<file path="src/rtl/stat_ram_ctrl.sv">
// ----------------------------------------------------------------------------
// stat_ram_ctrl
//
// Read-modify-write sequencer for port A of the MAC statistics dual-port RAM.
// Zero-fills the RAM after reset. Serves host CPU counter reads at top
// priority. Round-robins saturating increment events between RX and TX.
//
// Parameters
//   DATA_WIDTH  counter width, equal to the RAM data width
//   ADDR_WIDTH  counter index width; RAM depth is 2**ADDR_WIDTH
//
// Ports
//   Clk, Reset            clock; synchronous active-high reset
//   Rx_inc_req/addr/gnt   RX increment request, counter index, grant
//   Tx_inc_req/addr/gnt   TX increment request, counter index, grant
//   Cpu_rd_req/addr       CPU read request (held until ack), counter index
//   Cpu_rd_ack/data       one-cycle ack with the counter value
//   Init_busy             high while the RAM is being zero-filled
//   ram_addr/wdata/wren   to RAM port A (address_a, data_a, wren_a)
//   ram_rdata             from RAM port A (q_a), zero read latency
//
// Configuration
//   STAT_CLEAR_ON_READ_EN  when defined, a CPU read clears the counter.
//                          The read then takes 3 cycles instead of 2.
// ----------------------------------------------------------------------------
module stat_ram_ctrl #(
    parameter int DATA_WIDTH = 32,
    parameter int ADDR_WIDTH = 6
) (
    input  logic                  Clk,
    input  logic                  Reset,
    input  logic                  Rx_inc_req,
    input  logic [ADDR_WIDTH-1:0] Rx_inc_addr,
    output logic                  Rx_inc_gnt,
    input  logic                  Tx_inc_req,
    input  logic [ADDR_WIDTH-1:0] Tx_inc_addr,
    output logic                  Tx_inc_gnt,
    input  logic                  Cpu_rd_req,
    input  logic [ADDR_WIDTH-1:0] Cpu_rd_addr,
    output logic                  Cpu_rd_ack,
    output logic [DATA_WIDTH-1:0] Cpu_rd_data,
    output logic                  Init_busy,
    output logic [ADDR_WIDTH-1:0] ram_addr,
    output logic [DATA_WIDTH-1:0] ram_wdata,
    output logic                  ram_wren,
    input  logic [DATA_WIDTH-1:0] ram_rdata
);

    typedef enum logic [2:0] {
        INIT,
        IDLE,
        INC_RD,
        INC_WR,
`ifdef STAT_CLEAR_ON_READ_EN
        CPU_CLR,
`endif
        CPU_RD
    } state_t;

    typedef enum logic {
        SRC_RX,
        SRC_TX
    } src_t;

    state_t                state;
    src_t                  last_rr;
    logic [ADDR_WIDTH-1:0] init_cnt;
    logic [ADDR_WIDTH-1:0] op_addr;
    logic [DATA_WIDTH-1:0] rd_q;
    logic [DATA_WIDTH-1:0] inc_val;
    logic                  idle_ok;
    logic                  cpu_sel;
    logic                  rx_sel;
    logic                  tx_sel;

    // Arbitration. The CPU request is still high during its own ack cycle,
    // so it is ignored while Cpu_rd_ack is set to avoid a duplicate read.
    assign idle_ok = (state == IDLE) && !Reset;
    assign cpu_sel = idle_ok && Cpu_rd_req && !Cpu_rd_ack;
    assign rx_sel  = idle_ok && !cpu_sel && Rx_inc_req &&
                     (!Tx_inc_req || last_rr == SRC_TX);
    assign tx_sel  = idle_ok && !cpu_sel && Tx_inc_req &&
                     (!Rx_inc_req || last_rr == SRC_RX);

    assign Rx_inc_gnt = rx_sel;
    assign Tx_inc_gnt = tx_sel;
    assign Init_busy  = Reset || (state == INIT);

    // Saturating increment: an all-ones counter stays all-ones.
    assign inc_val = (&rd_q) ? rd_q : rd_q + DATA_WIDTH'(1);

    // NOTE: sequential state uses non-blocking assignments only.
    always_ff @(posedge Clk) begin
        if (Reset) begin
            state       <= INIT;
            init_cnt    <= '0;
            last_rr     <= SRC_TX;
            Cpu_rd_ack  <= 1'b0;
            Cpu_rd_data <= '0;
        end else begin
            Cpu_rd_ack <= 1'b0;
            case (state)
                INIT: begin
                    init_cnt <= init_cnt + ADDR_WIDTH'(1);
                    if (init_cnt == {ADDR_WIDTH{1'b1}}) state <= IDLE;
                end
                IDLE: begin
                    if (cpu_sel) begin
                        state <= CPU_RD;
                    end else if (rx_sel) begin
                        state <= INC_RD;
                        if (Tx_inc_req) last_rr <= SRC_RX;
                    end else if (tx_sel) begin
                        state <= INC_RD;
                        if (Rx_inc_req) last_rr <= SRC_TX;
                    end
                end
                INC_RD: state <= INC_WR;
                INC_WR: state <= IDLE;
                CPU_RD: begin
                    Cpu_rd_data <= ram_rdata;
                    Cpu_rd_ack  <= 1'b1;
`ifdef STAT_CLEAR_ON_READ_EN
                    state       <= CPU_CLR;
`else
                    state       <= IDLE;
`endif
                end
`ifdef STAT_CLEAR_ON_READ_EN
                CPU_CLR: state <= IDLE;
`endif
                default: state <= INIT;
            endcase
        end
    end

    // NOTE: pure datapath registers carry no reset; every consumer only
    // looks at them after they have been loaded by an accepted request.
    always_ff @(posedge Clk) begin
        if (cpu_sel) begin
            op_addr <= Cpu_rd_addr;
        end else if (rx_sel) begin
            op_addr <= Rx_inc_addr;
        end else if (tx_sel) begin
            op_addr <= Tx_inc_addr;
        end
        if (state == INC_RD) rd_q <= ram_rdata;
    end

    // RAM port A drive. Reset forces the write enable low in every state.
    // NOTE: every always_comb output gets a default first so no latch forms.
    always_comb begin
        ram_addr  = (state == INIT) ? init_cnt : op_addr;
        ram_wdata = '0;
        ram_wren  = 1'b0;
        case (state)
            INIT:    ram_wren = !Reset;
            INC_WR: begin
                ram_wdata = inc_val;
                ram_wren  = !Reset;
            end
`ifdef STAT_CLEAR_ON_READ_EN
            CPU_CLR: ram_wren = !Reset;
`endif
            default: ;
        endcase
    end

endmodule

</file>
<file path="config.mk">
export PLATFORM = asap7
export DESIGN_NAME = stat_ram_ctrl
export DESIGN_NICKNAME = d
export VERILOG_FILES = /design/src/rtl/stat_ram_ctrl.sv
export SDC_FILE = /design/constraint.sdc
export NUM_CORES = 1
export LEC_CHECK = 0
export ABC_AREA = 0
export BUFFER_PORTS_ARGS = -buffer_cell BUFx2_ASAP7_75t_R
export CORE_ASPECT_RATIO = 0.5
export CORE_UTILIZATION = 45
export CORNER = WC
export DETAILED_ROUTE_END_ITERATION = 10
export PLACE_DENSITY = 0.67
export SYNTH_ARGS = -nofsm -noshare
export SYNTH_HDL_FRONTEND = slang
export SYNTH_SLANG_ARGS = --single-unit
</file>
<file path="constraint.sdc">
# times in ps, capacitances in fF
create_clock -name Clk -period 1220 [get_ports Clk]
set_input_delay 122 -clock Clk [delete_from_list [all_inputs] [get_ports Clk]]
set_output_delay 122 -clock Clk [all_outputs]
set_load 1 [all_outputs]
</file>
<file path="asap7_excerpts/config.mk">
# Some lines of asap7/config.mk
# A value set with ?= is a default, which the design's own settings replace.
export DONT_USE_CELLS          = *x1p*_ASAP7* *xp*_ASAP7*
export DONT_USE_CELLS          += SDF* ICG*
export IO_PLACER_H             ?= M4
export IO_PLACER_V             ?= M5
export PLACE_DENSITY ?= 0.60
export MIN_ROUTING_LAYER       ?= M2
export MIN_CLK_ROUTING_LAYER   ?= M4
export MAX_ROUTING_LAYER       ?= M7
</file>
<file path="asap7_excerpts/tech.lef">
# Some lines of asap7/lef/asap7_tech_1x_201209.lef
LAYER M1
  TYPE ROUTING ;
  DIRECTION VERTICAL ;
  PITCH 0.036 ;
  WIDTH 0.018 ;
END M1
LAYER M2
  TYPE ROUTING ;
  DIRECTION HORIZONTAL ;
  WIDTH 0.018 ;
  PITCH 0.045 0.036 ;
END M2
LAYER M3
  TYPE ROUTING ;
  DIRECTION VERTICAL ;
  PITCH 0.036 ;
  WIDTH 0.018 ;
END M3
LAYER M4
  TYPE ROUTING ;
  DIRECTION HORIZONTAL ;
  PITCH 0.048 ;
  WIDTH 0.024 ;
END M4
LAYER M5
  TYPE ROUTING ;
  DIRECTION VERTICAL ;
  PITCH 0.048 ;
  WIDTH 0.024 ;
END M5
LAYER M6
  TYPE ROUTING ;
  DIRECTION HORIZONTAL ;
  PITCH 0.064 ;
  WIDTH 0.032 ;
END M6
LAYER M7
  TYPE ROUTING ;
  DIRECTION VERTICAL ;
  PITCH 0.064 ;
  WIDTH 0.032 ;
  TYPE ROUTING ;
  DIRECTION VERTICAL ;
END M7
# Some lines of asap7/lef/asap7sc7p5t_28_R_1x_220121a.lef
SITE asap7sc7p5t
  CLASS CORE ;
  SIZE 0.054 BY 0.270 ;
END asap7sc7p5t
</file>
<file path="asap7_excerpts/setRC.tcl">
# Some lines of asap7/setRC.tcl
# Resistance in kohm and capacitance in fF, per um of wire. Final timing uses extracted values instead.
set_layer_rc -layer M2 -resistance 4.62311E-02 -capacitance 1.84542E-01
set_layer_rc -layer M3 -resistance 3.63251E-02 -capacitance 1.53955E-01
set_layer_rc -layer M4 -resistance 2.03083E-02 -capacitance 1.89434E-01
set_layer_rc -layer M5 -resistance 1.93005E-02 -capacitance 1.71593E-01
set_layer_rc -layer M6 -resistance 1.18619E-02 -capacitance 1.76146E-01
set_layer_rc -layer M7 -resistance 1.25311E-02 -capacitance 1.47030E-01
set_wire_rc -signal -resistance 3.23151E-02 -capacitance 1.73323E-01
set_wire_rc -clock -resistance 5.13971E-02 -capacitance 1.44549E-01
</file>
<file path="asap7_excerpts/cells.lib">
/* Excerpt of the cell library that the flow read, with its values unchanged. It holds, for a
   selection of cell families, the type with the most instances after synthesis (run 1). It also
   covers part of the worst setup path after synthesis (run 1). Delay tables are given for some arcs
   of that path, cut to the rows and columns near its slews and loads. Units and nominal conditions,
   the same in each file, are given once. Other cells, attributes and tables are omitted. */
/* asap7/lib/NLDM/asap7sc7p5t_INVBUF_RVT_SS_nldm_220122.lib.gz */
library (asap7sc7p5t_INVBUF_RVT_SS_nldm_211120) {
  delay_model : table_lookup;
  capacitive_load_unit (1,ff);
  leakage_power_unit : "1pW";
  time_unit : "1ps";
  voltage_unit : "1V";
  nom_temperature : 100;
  nom_voltage : 0.63;
  operating_conditions (PVT_0P63V_100C) {
    process : 1;
    temperature : 100;
    voltage : 0.63;
  }
  lu_table_template (delay_template_7x7_x1) {
    variable_1 : input_net_transition;
    variable_2 : total_output_net_capacitance;
  }
  cell (BUFx2_ASAP7_75t_R) {
    area : 0.0729;
    leakage_power () {
      value : 1885.9;
    }
    pin (Y) {
      direction : output;
      function : "A";
    }
    pin (A) {
      direction : input;
      capacitance : 0.5065;
    }
  }
  cell (BUFx6f_ASAP7_75t_R) {
    area : 0.1458;
    pin (Y) {
      direction : output;
      function : "A";
      timing () {
        related_pin : "A";
        timing_sense : positive_unate;
        timing_type : combinational;
        cell_fall (delay_template_7x7_x1) {
          index_1 ("20, 40");
          index_2 ("2.88, 5.76, 11.52, 23.04");
          values ( \
            "28.8082, 32.1925, 37.8381, 47.8333", \
            "35.6888, 39.0962, 44.7122, 54.6717" \
          );
        }
      }
    }
    pin (A) {
      direction : input;
      capacitance : 1.11924;
    }
  }
}
/* asap7/lib/NLDM/asap7sc7p5t_OA_RVT_SS_nldm_211120.lib.gz */
library (asap7sc7p5t_OA_RVT_SS_nldm_211120) {
  cell (OA21x2_ASAP7_75t_R) {
    area : 0.10206;
    leakage_power () {
      value : 2495.68;
    }
    pin (Y) {
      direction : output;
      function : "(A1 * B) + (A2 * B)";
    }
    pin (A1) {
      direction : input;
      capacitance : 0.513005;
    }
    pin (A2) {
      direction : input;
      capacitance : 0.542924;
    }
    pin (B) {
      direction : input;
      capacitance : 0.531608;
    }
  }
}
/* asap7/lib/NLDM/asap7sc7p5t_SEQ_RVT_SS_nldm_220123.lib */
library (asap7sc7p5t_SEQ_RVT_SS_nldm_220123) {
  cell (DFFHQNx1_ASAP7_75t_R) {
    area : 0.2916;
    leakage_power () {
      value : 3148.24;
    }
    pin (QN) {
      direction : output;
      function : "IQN";
    }
    pin (CLK) {
      direction : input;
      capacitance : 0.446638;
    }
    pin (D) {
      direction : input;
      capacitance : 0.524726;
    }
    ff (IQN,IQNN) {
      clocked_on : "CLK";
      next_state : "!D";
    }
  }
}
/* asap7/lib/NLDM/asap7sc7p5t_SIMPLE_RVT_SS_nldm_211120.lib.gz */
library (asap7sc7p5t_SIMPLE_RVT_SS_nldm_211120) {
  lu_table_template (delay_template_7x7_x1) {
    variable_1 : input_net_transition;
    variable_2 : total_output_net_capacitance;
  }
  cell (AND3x2_ASAP7_75t_R) {
    area : 0.10206;
    pin (Y) {
      direction : output;
      function : "(A * B * C)";
      timing () {
        related_pin : "B";
        timing_sense : positive_unate;
        timing_type : combinational;
        cell_rise (delay_template_7x7_x1) {
          index_1 ("20, 40, 80");
          index_2 ("1.44, 2.88");
          values ( \
            "44.3082, 50.9473", \
            "49.2692, 55.7519", \
            "58.1178, 64.8714" \
          );
        }
      }
    }
    pin (A) {
      direction : input;
      capacitance : 0.548068;
    }
    pin (B) {
      direction : input;
      capacitance : 0.509482;
    }
    pin (C) {
      direction : input;
      capacitance : 0.542222;
    }
  }
  cell (NAND2x1_ASAP7_75t_R) {
    area : 0.08748;
    leakage_power () {
      value : 1019.9;
    }
    pin (Y) {
      direction : output;
      function : "(!A) + (!B)";
      timing () {
        related_pin : "B";
        timing_sense : negative_unate;
        timing_type : combinational;
        cell_rise (delay_template_7x7_x1) {
          index_1 ("20, 40");
          index_2 ("0.72, 1.44");
          values ( \
            "17.548, 22.3197", \
            "23.1055, 29.3877" \
          );
        }
      }
    }
    pin (A) {
      direction : input;
      capacitance : 0.924899;
    }
    pin (B) {
      direction : input;
      capacitance : 0.924444;
    }
  }
  cell (OR4x1_ASAP7_75t_R) {
    area : 0.10206;
    pin (Y) {
      direction : output;
      function : "(A) + (B) + (C) + (D)";
      timing () {
        related_pin : "C";
        timing_sense : positive_unate;
        timing_type : combinational;
        cell_fall (delay_template_7x7_x1) {
          index_1 ("40, 80");
          index_2 ("0.72, 1.44");
          values ( \
            "62.1578, 68.4598", \
            "68.5641, 74.97" \
          );
        }
      }
    }
    pin (A) {
      direction : input;
      capacitance : 0.553988;
    }
    pin (B) {
      direction : input;
      capacitance : 0.50988;
    }
    pin (C) {
      direction : input;
      capacitance : 0.505853;
    }
    pin (D) {
      direction : input;
      capacitance : 0.524946;
    }
  }
}
</file>
== Word-level counts from Yosys, hierarchy flattened ==
Cells that the tools add are included.

* Output and inout bits: 75
* Bits in registers: 81

* $add $sub $neg: 2
* Bitwise gates (word level): 2
* Reductions and logical operators: 25
* Equality and inequality tests: 8
* Muxes and demuxes: 17

{| class="wikitable"
|+ Operators with widths
! kind !! count
|-
| $mux 32 || 2
|-
| $add 32x1->32 const B || 1
|-
| $reduce_and 32->1 || 1
|-
| $mux 6 || 4
|-
| $mux 3 || 4
|-
| $pmux 3 s4 || 1
|-
| $logic_and 1x1->1 || 8
|-
| $add 6x1->6 const B || 1
|-
| $eq 3x2->1 const B || 2
|-
| $eq 6x6->1 const B || 1
|-
| $mux 1 || 6
|-
| $logic_not 1->1 || 5
|-
| $reduce_and 5->1 || 1
|-
| $ne 2x1->1 const B || 2
|-
| $ne 4x4->1 const B || 1
|-
| $reduce_bool 2->1 || 2
|-
| $reduce_or 2->1 || 2
|-
| $eq 3x1->1 const B || 1
|-
| $eq 3x3->1 const B || 1
|-
| $logic_not 3->1 || 1
|-
| $logic_or 1x1->1 || 3
|-
| $reduce_bool 3->1 || 1
|-
| $not 1->1 || 2
|-
| $reduce_and 2->1 || 1
|}

== Longest topological paths before layout ==
Gate-level depths: netlist (run 1).

* Depth in word-level cells: 12
* Mapped depth: 7

== Worst setup path after synthesis (run 1) ==
Ideal clock, no wire load.

* Path kind: reg-to-output
* Start: register rd_q[0]
* End: output port ram_wdata[30]
* Path slack: 637.6 ps
* Required time: 1098.0 ps
* Path buffers: 2
* Arrival time: 460.4 ps
* Stages on the path, launching flop included: 8
* Cells stage by stage: DFFHQNx1 OR5x2 OR4x1 BUFx6f BUFx12f OR4x1 NAND2x1 AND3x2

* Longest elaborated chain between the ends: 3
* Elaborated cells between the ends (all ways): 4
* Classes of those cells: add/sub: 1; mux: 2; reduce/logical: 1

{| class="wikitable"
|+ Ends and longest elaborated chain
! element !! line !! source
|-
| start, declared || 69 || <nowiki>logic [DATA_WIDTH-1:0] rd_q;</nowiki>
|-
| start signal, assigned || 147 || <nowiki>if (state == INC_RD) rd_q <= ram_rdata;</nowiki>
|-
| $add 32x1->32 / $reduce_and 32->1 (equally long branches) || 90 || <nowiki>assign inc_val = (&rd_q) ? rd_q : rd_q + DATA_WIDTH'(1);</nowiki>
|-
| $mux 32 (*) || 90 ||
|-
| $mux 32 (*) || 156 || <nowiki>case (state)</nowiki>
|-
| end, declared || 44 || <nowiki>output logic [DATA_WIDTH-1:0] ram_wdata,</nowiki>
|}

Every way passes the cells marked *; elsewhere a longest branch is shown, timed or not.

== Worst setup path in the final report (run 1) ==
* Start: register rd_q[0]
* End: output port ram_wdata[10]

Same word-level chain as after synthesis.

== Cells and area after synthesis (run 1), for the excerpt's cell types ==
{| class="wikitable"
|+ Instances and area
! cell !! count !! area of all instances (sq um)
|-
| DFFHQNx1 || 81 || 23.620
|-
| BUFx2 || 65 || 4.738
|-
| NAND2x1 || 59 || 5.161
|-
| OA21x2 || 51 || 5.205
|-
| OR4x1 || 13 || 1.327
|-
| BUFx6f || 1 || 0.146
|-
| AND3x2 || 1 || 0.102
|-
| types not in the excerpt (24) || 263 || 24.888
|-
| all cells || 534 || 65.187
|}

== Slew, load and delay along the worst setup path after synthesis (run 1) ==
Ideal clock, no wire load.

* Path kind: reg-to-output
* Launch clock arrival: 0.0 ps

{| class="wikitable"
|+ Arcs
! cell !! pins !! transitions !! input transition (ps) !! output load (fF) !! cell delay (ps) !! output arrival (ps)
|-
| DFFHQNx1 || CLK->QN || rise->fall || 0.0 || 4.29 || 97.9 || 97.9
|-
| OR5x2 || A->Y || fall->fall || 68.1 || 3.31 || 97.8 || 195.6
|-
| OR4x1 || C->Y || fall->fall || 43.7 || 1.12 || 66.2 || 261.9
|-
| BUFx6f || A->Y || fall->fall || 27.6 || 7.42 || 36.4 || 298.3
|-
| BUFx12f || A->Y || fall->fall || 19.9 || 7.04 || 29.8 || 328.1
|-
| OR4x1 || D->Y || fall->fall || 13.9 || 1.80 || 67.4 || 395.5
|-
| NAND2x1 || B->Y || fall->rise || 34.2 || 0.51 || 19.8 || 415.3
|-
| AND3x2 || B->Y || rise->rise || 31.4 || 1.00 || 45.1 || 460.4
|}

* Arrival time: 460.4 ps
* Required time: 1098.0 ps
* Path slack: 637.6 ps

==> results of run 1 <==
-- worst max-delay path by stage --
stage               slack, ps  startpoint  cells after the start       endpoint
floorplan                 638     rd_q[0]                      7  ram_wdata[30]
global placement          453     rd_q[0]                      6  ram_wdata[10]
detailed placement        443     rd_q[0]                      6  ram_wdata[10]
CTS                       331     rd_q[0]                      6  ram_wdata[10]
global route              299     rd_q[0]                      6  ram_wdata[10]
finish                    334     rd_q[0]                      6  ram_wdata[10]
-- metrics by stage --
stage | cell area [um2] | util (%) | cells
floorplan | 65.2 | - | 534
global placement | 71.3 | 50.2 | 659
detailed placement | 71.3 | 50.2 | 659
CTS | 73.4 | 51.7 | 675
global route | 73.4 | 51.7 | 675
finish | 73.4 | 51.7 | 675
-- cell usage after synthesis, types with 3 or more instances --
library cell   n  area (um2)
OA21x2        51        5.21
OA211x2       42        4.90
NAND2x1       59        5.16
AO21x1        29        2.54
BUFx2         65        4.74
OR2x2         17        1.49
OAI21x1       12        1.40
DFFHQNx1      81        23.6
BUFx3          3       0.262
AND2x2        12        1.05
OR2x4          3       0.350
OR4x1         13        1.33
NOR2x1        21        1.84
OR3x1         27        2.36
INVx1         49        2.14
AND3x1        10       0.875
OR4x2          6       0.700
XOR2x2        19        3.05
-- final cells by class --
class                   instances  area, um2
fillers                       763       68.5
multi-input cells             334       34.0
flip-flops and latches         81       23.6
repair buffers                133       9.70
inverters                      49       2.16
clock buffers                  14       2.00
well taps                      62       1.81
clock inverters                 2      0.146
-- routing by layer --
layer,GRT usage (%),share of wire [%]
M3,14.3,44
M2,17.2,41
M6,0,0
M5,2.94,5.1
M4,3.67,9.7
M7,0,0
-- report_power, final --
part,switching (W),internal (W)
combinational,0.0000235,0.0000431
sequential,0.0000207,0.0000914
clock,0.0000213,0.0000250
total,0.0000655,0.000160
-- cell usage in the layout (no fill, tap or decap), types with 17 or more instances in the layout --
| cell | count |
|---|---|
| NOR2x1 | 21 |
| NAND2x1 | 59 |
| OA211x2 | 42 |
| BUFx2 | 133 |
| XOR2x2 | 19 |
| OA21x2 | 51 |
| OR2x2 | 17 |
| DFFHQNx1 | 81 |
| AO21x1 | 29 |
| OR3x1 | 27 |
| INVx1 | 48 |
-- registers in the layout (all words and copies together) (netlist names) --
| name | cells |
|---|---|
| Cpu_rd_ack | 1 |
| Cpu_rd_data | 32 |
| init_cnt | 6 |
| last_rr | 1 |
| op_addr | 6 |
| rd_q | 32 |
| state | 3 |
-- logic make-up after synthesis --
logic type             count (synthesis)
XOR/XNOR                              20
AO/OA/AOI/OAI                        138
buffers and inverters                119
flip-flops                            81
AND/OR/NAND/NOR                      176
==> impl_metrics.tcl, run 1 <==
set metrics [dict create \
    synthFlopType "DFFHQNx1" \
    drt_first_pass_iters 3 \
    drtAntennaViolNets 0 \
    clock_sink_count 81 \
    cts_root_buffer "BUFx4" \
    layout.nets 663 \
    min_path_cells 2 \
    cap_violations 0 \
    via_count 4694 \
    die_w_um 19.0 \
    critPathRequiredTime_ps 1098 \
    drive_above_1_share_pct 49.6 \
    synth_compound_area_share_pct 22.5 \
    rr_startpoint "state[1]" \
    cts_tree "done" \
    async_reset_ff_share_pct 0 \
    synth-simple-area-share_pct 24.7 \
    io_buffers 129 \
    rsz0062_at_grt "false" \
    grt_pass1_wl_um 2020 \
    synth.ff_latch_count 81 \
    cts_setup_buffers 0 \
    max_freq_mhz 1130 \
    finalWorstPathRequiredPeriod_ps 886 \
    tightest_slew_ps 299 \
    clock_skew_ps 6.24 \
    syn_inst 534 \
    rows 31 \
    syn_to_final_growth_pct 12.7 \
    fin_crit_sh_pct 72.6 \
    clk_pin_slew_ps 40 \
    reg2reg_slack_ps 689 \
    dpl.hpwl_um 956 \
    ir_drop_uv 769 \
    place_congestion 0.529 \
    grt_overflow 0 \
    fin_hold_ws_ps 51.6 \
    worst_ep_arrival_time_ps 764 \
    cts_max_path_buffers 2 \
    slew_violations 0 \
    synth.avg_cell_area_um2 0.122 \
    route.m3.wl_um 556 \
    start_util_pct 45.9 \
    routed_wl_um 1260 \
    clock_latency_ps 93 \
    synth-seq-area-share_pct 36.2 \
    die_height_um 10.5 \
    relSlewSlack_pct 6.43 \
    power_density_nw_per_um2 3080 \
    min_to "state[0]" \
    min_from "Reset" \
    min_path_type "in -> reg" \
    postCtsResizedCells 0 \
    cts_hold_buffers 0 \
    htree_levels 3 \
    criticalPathCategory "reg -> out" \
    numCtsBuffers 9 \
    r2r_end "Cpu_rd_data[27]" \
    drt-initial-drc-count 123 \
    synth.distinct_cells 31 \
    synthAdderAreaFrac_pct 0 \
    status "complete, no violations" \
    crit_top_cell "OA21x2" \
    cp-start-kind "flop" \
    netlist_area_um2 65.2 \
    wl_per_cell_um 1.87 \
    rr_worst_depth 4 \
    hold_viol_final 0 \
    cp.buffers_inverters 1 \
    drc_errors 0 \
    end_kind "output port" \
    io_pins 130 \
    synth_comb_area_leader "simple AND/OR/NAND/NOR gates" \
    grtUsageTotal_pct 7.78 \
    fin_tns_setup_ps 0 \
    crit_slowest_cell "NOR3x1" \
    syn_nets 589 \
    path_delay_family "simple AND/OR/NAND/NOR gates" \
    grt_start_max_net_pins 44 \
    antennaDiodeCount 0 \
    wl_m2_um 520 \
    cp_max_fo 27 \
    dp_slack_ps 443 \
    finalSetupViolCount 0 \
    m4_length_um 122 \
    fin_ws_ps 334 \
    slowest_delay_ps 166 \
    synth-xor-area-share_pct 4.92 \
    vias_per_cell 6.95 \
    yosysWarningCount 1 \
    die-area_um2 200 \
    power_leakage_nw 1020 \
    core_um2 142 \
    cp_cell_sequence "OR5x2 > OR4x1 > NOR3x1 > OA21x2 > OA21x2 > BUFx2" \
    first_global_vias 4364 \
    power.total_w 0.000226 \
]
Power figures use the tool's default switching activity.
==> run 2, diff against run 1 <==
--- a/config.mk
+++ b/config.mk
@@ -11,7 +11,7 @@
 export CORE_UTILIZATION = 45
 export CORNER = WC
 export DETAILED_ROUTE_END_ITERATION = 10
-export PLACE_DENSITY = 0.67
+export PLACE_DENSITY = 0.7
 export SYNTH_ARGS = -nofsm -noshare
 export SYNTH_HDL_FRONTEND = slang
 export SYNTH_SLANG_ARGS = --single-unit
==> constraint.sdc (replaced) <==
# times in ps, capacitances in fF
create_clock -name Clk -period 715 [get_ports Clk]
set_input_delay 71.5 -clock Clk [delete_from_list [all_inputs] [get_ports Clk]]
set_output_delay 71.5 -clock Clk [all_outputs]
set_load 1 [all_outputs]
==> run 2 against run 1 <==
Critical path depth increased by 1. Hold slack got worse by 41 ps. Non-clock buffer count increased by 14. Final cell count increased by 1.9%. Clock skew increased by 2.4 ps. Flip-flop and latch count unchanged. Register-to-register slack got worse by 450 ps. Highest routed layer unchanged. Worst setup slack got worse by 310 ps. Sequential power increased by 69%. Die area unchanged.
==> impl_metrics.tcl, run 2 (same netlist as run 1, synthesis figures left out) <==
set metrics [dict create \
    status "complete, no violations" \
    die-area_um2 200 \
    numCtsBuffers 9 \
    m4_length_um 105 \
    rsz0062_at_grt "false" \
    instances_no_fill 688 \
    wl_per_cell_um 1.83 \
    io_buffers 129 \
    htree_levels 3 \
    min_path_type "in -> reg" \
    antennaDiodeCount 0 \
    clock_latency_ps 95 \
    via_count 4738 \
    drive_above_1_share_pct 50.8 \
    slew_violations 0 \
    slowest_delay_ps 105 \
    tightest_slew_ps 249 \
    core_um2 142 \
    place_congestion 0.559 \
    finalWorstPathRequiredPeriod_ps 692 \
    max_freq_mhz 1450 \
    clk_pin_slew_ps 36 \
    worst_ep_arrival_time_ps 620 \
    postLayoutCellArea_um2 74.2 \
    cp_cell_sequence "OR5x2 > OR4x2 > BUFx6f > OR4x2 > XOR2x2 > OA21x2 > BUFx2" \
    crit_slowest_cell "OR5x2" \
    route.m3.wl_um 551 \
    grt_start_max_net_pins 38 \
    drt-initial-drc-count 85 \
    final_common_cell "BUFx2" \
    dp_cells 663 \
    grtUsageTotal_pct 7.82 \
    relSlewSlack_pct 22.1 \
    finalSetupViolCount 0 \
    first_global_vias 4514 \
    power_density_nw_per_um2 5090 \
    top_regs "Cpu_rd_data: 32 flops, rd_q: 32 flops" \
    hold_viol_final 0 \
    drc_errors 0 \
    die_w_um 19.0 \
    io_pins 130 \
    drt_first_pass_iters 3 \
    crit_top_cell "OR4x2" \
    fin_tns_setup_ps 0 \
    cp-start-kind "flop" \
    drtAntennaViolNets 0 \
    criticalPathCategory "reg -> out" \
    start_util_pct 45.9 \
    cts_tree "done" \
    routed_wl_um 1260 \
    ir_drop_uv 1420 \
    wl_m2_um 528 \
    power_leakage_nw 1030 \
    cp_max_fo 11 \
    vias_per_cell 6.89 \
    clock_sink_count 81 \
    layout.nets 677 \
    fill_cells 797 \
    place_area_um2 71.6 \
    grt_pass1_wl_um 2060 \
    cts_root_buffer "BUFx4" \
    cap_violations 0 \
    grt_overflow 0 \
    final_cell_mix "BUFx2 (146), DFFHQNx1 (81), NAND2x1 (59), OA21x2 (51), INVx1 (48)" \
    clock_skew_ps 8.67 \
    rows 31 \
    dpl.hpwl_um 953 \
    end_kind "output port" \
    critPathRequiredTime_ps 644 \
    cts_max_path_buffers 2 \
    die_height_um 10.5 \
    syn_to_final_growth_pct 13.8 \
    fin_crit_sh_pct 96.7 \
]
run 2: cell count changes in the layout (fill, tap and decap cells not counted), sizes merged:
cell | previous run | this run
BUF | 147 | 161
INV | 51 | 50
run 2: final cells by class:
cell class | instances | area [um2] | share of cell area [%]
multi-input cells | 334 | 34.0 | 45.9
flip-flops and latches | 81 | 23.6 | 31.9
repair buffers | 147 | 10.8 | 14.6
inverters | 49 | 2.16 | 2.91
well taps | 62 | 1.81 | 2.44
clock buffers | 14 | 1.63 | 2.20
clock inverters | 1 | 0.0729 | 0.0983
run 2: timing repair:
item	CTS	global route
pin swaps	0	1
setup buffers	2	7
endpoints found under the setup margin	5	2
endpoints found under the hold margin	1	0
hold buffers	1	0
gates resized for setup	1	0
run 2: power breakdown:
group | switching [W] | internal, W
combinational | 0.0000447 | 0.0000768
sequential | 0.0000323 | 0.000156
clock | 0.0000344 | 0.0000323
run 2: path summary, 6_finish.rpt:
check,endpoint,slack [ps],from,cells past startpoint
max,ram_wdata[22],23,rd_q[3],7
min,rd_q[27],11,ram_rdata[27],2
max reg2reg,Cpu_rd_data[1],241,state[1],5
min reg2reg,rd_q[7],113,rd_q[7],2
run 2: per-stage QoR:
step	hold WS [ps]	util (%)	total power [W]	setup slack, ps
2_1_floorplan	64.5	-	0.000297	183
3_3_place_gp	105	50.5	0.000309	88.7
3_5_place_dp	105	50.5	0.000310	83.1
4_1_cts	8.14	51.8	0.000376	3.30
5_1_grt	3.43	52.2	0.000391	2.99
6_report	10.6	52.2	0.000378	23.3
run 2: critical path, delay by kind of cell (launching register included):
kind | cells | cell delay, ps
and+or+nand+nor | 3 | 278
DFF | 1 | 95
buffers and inverters | 2 | 71
xor gates and xnor gates | 1 | 52
AOI/OAI and AO/OA | 1 | 30
run 2: per-layer routing:
metal,share of wire (%),GRT usage [%]
M2,42,17.5
M3,44,14.5
M4,8.3,3.13
M5,5.8,3.26
M6,0,0
M7,0,0
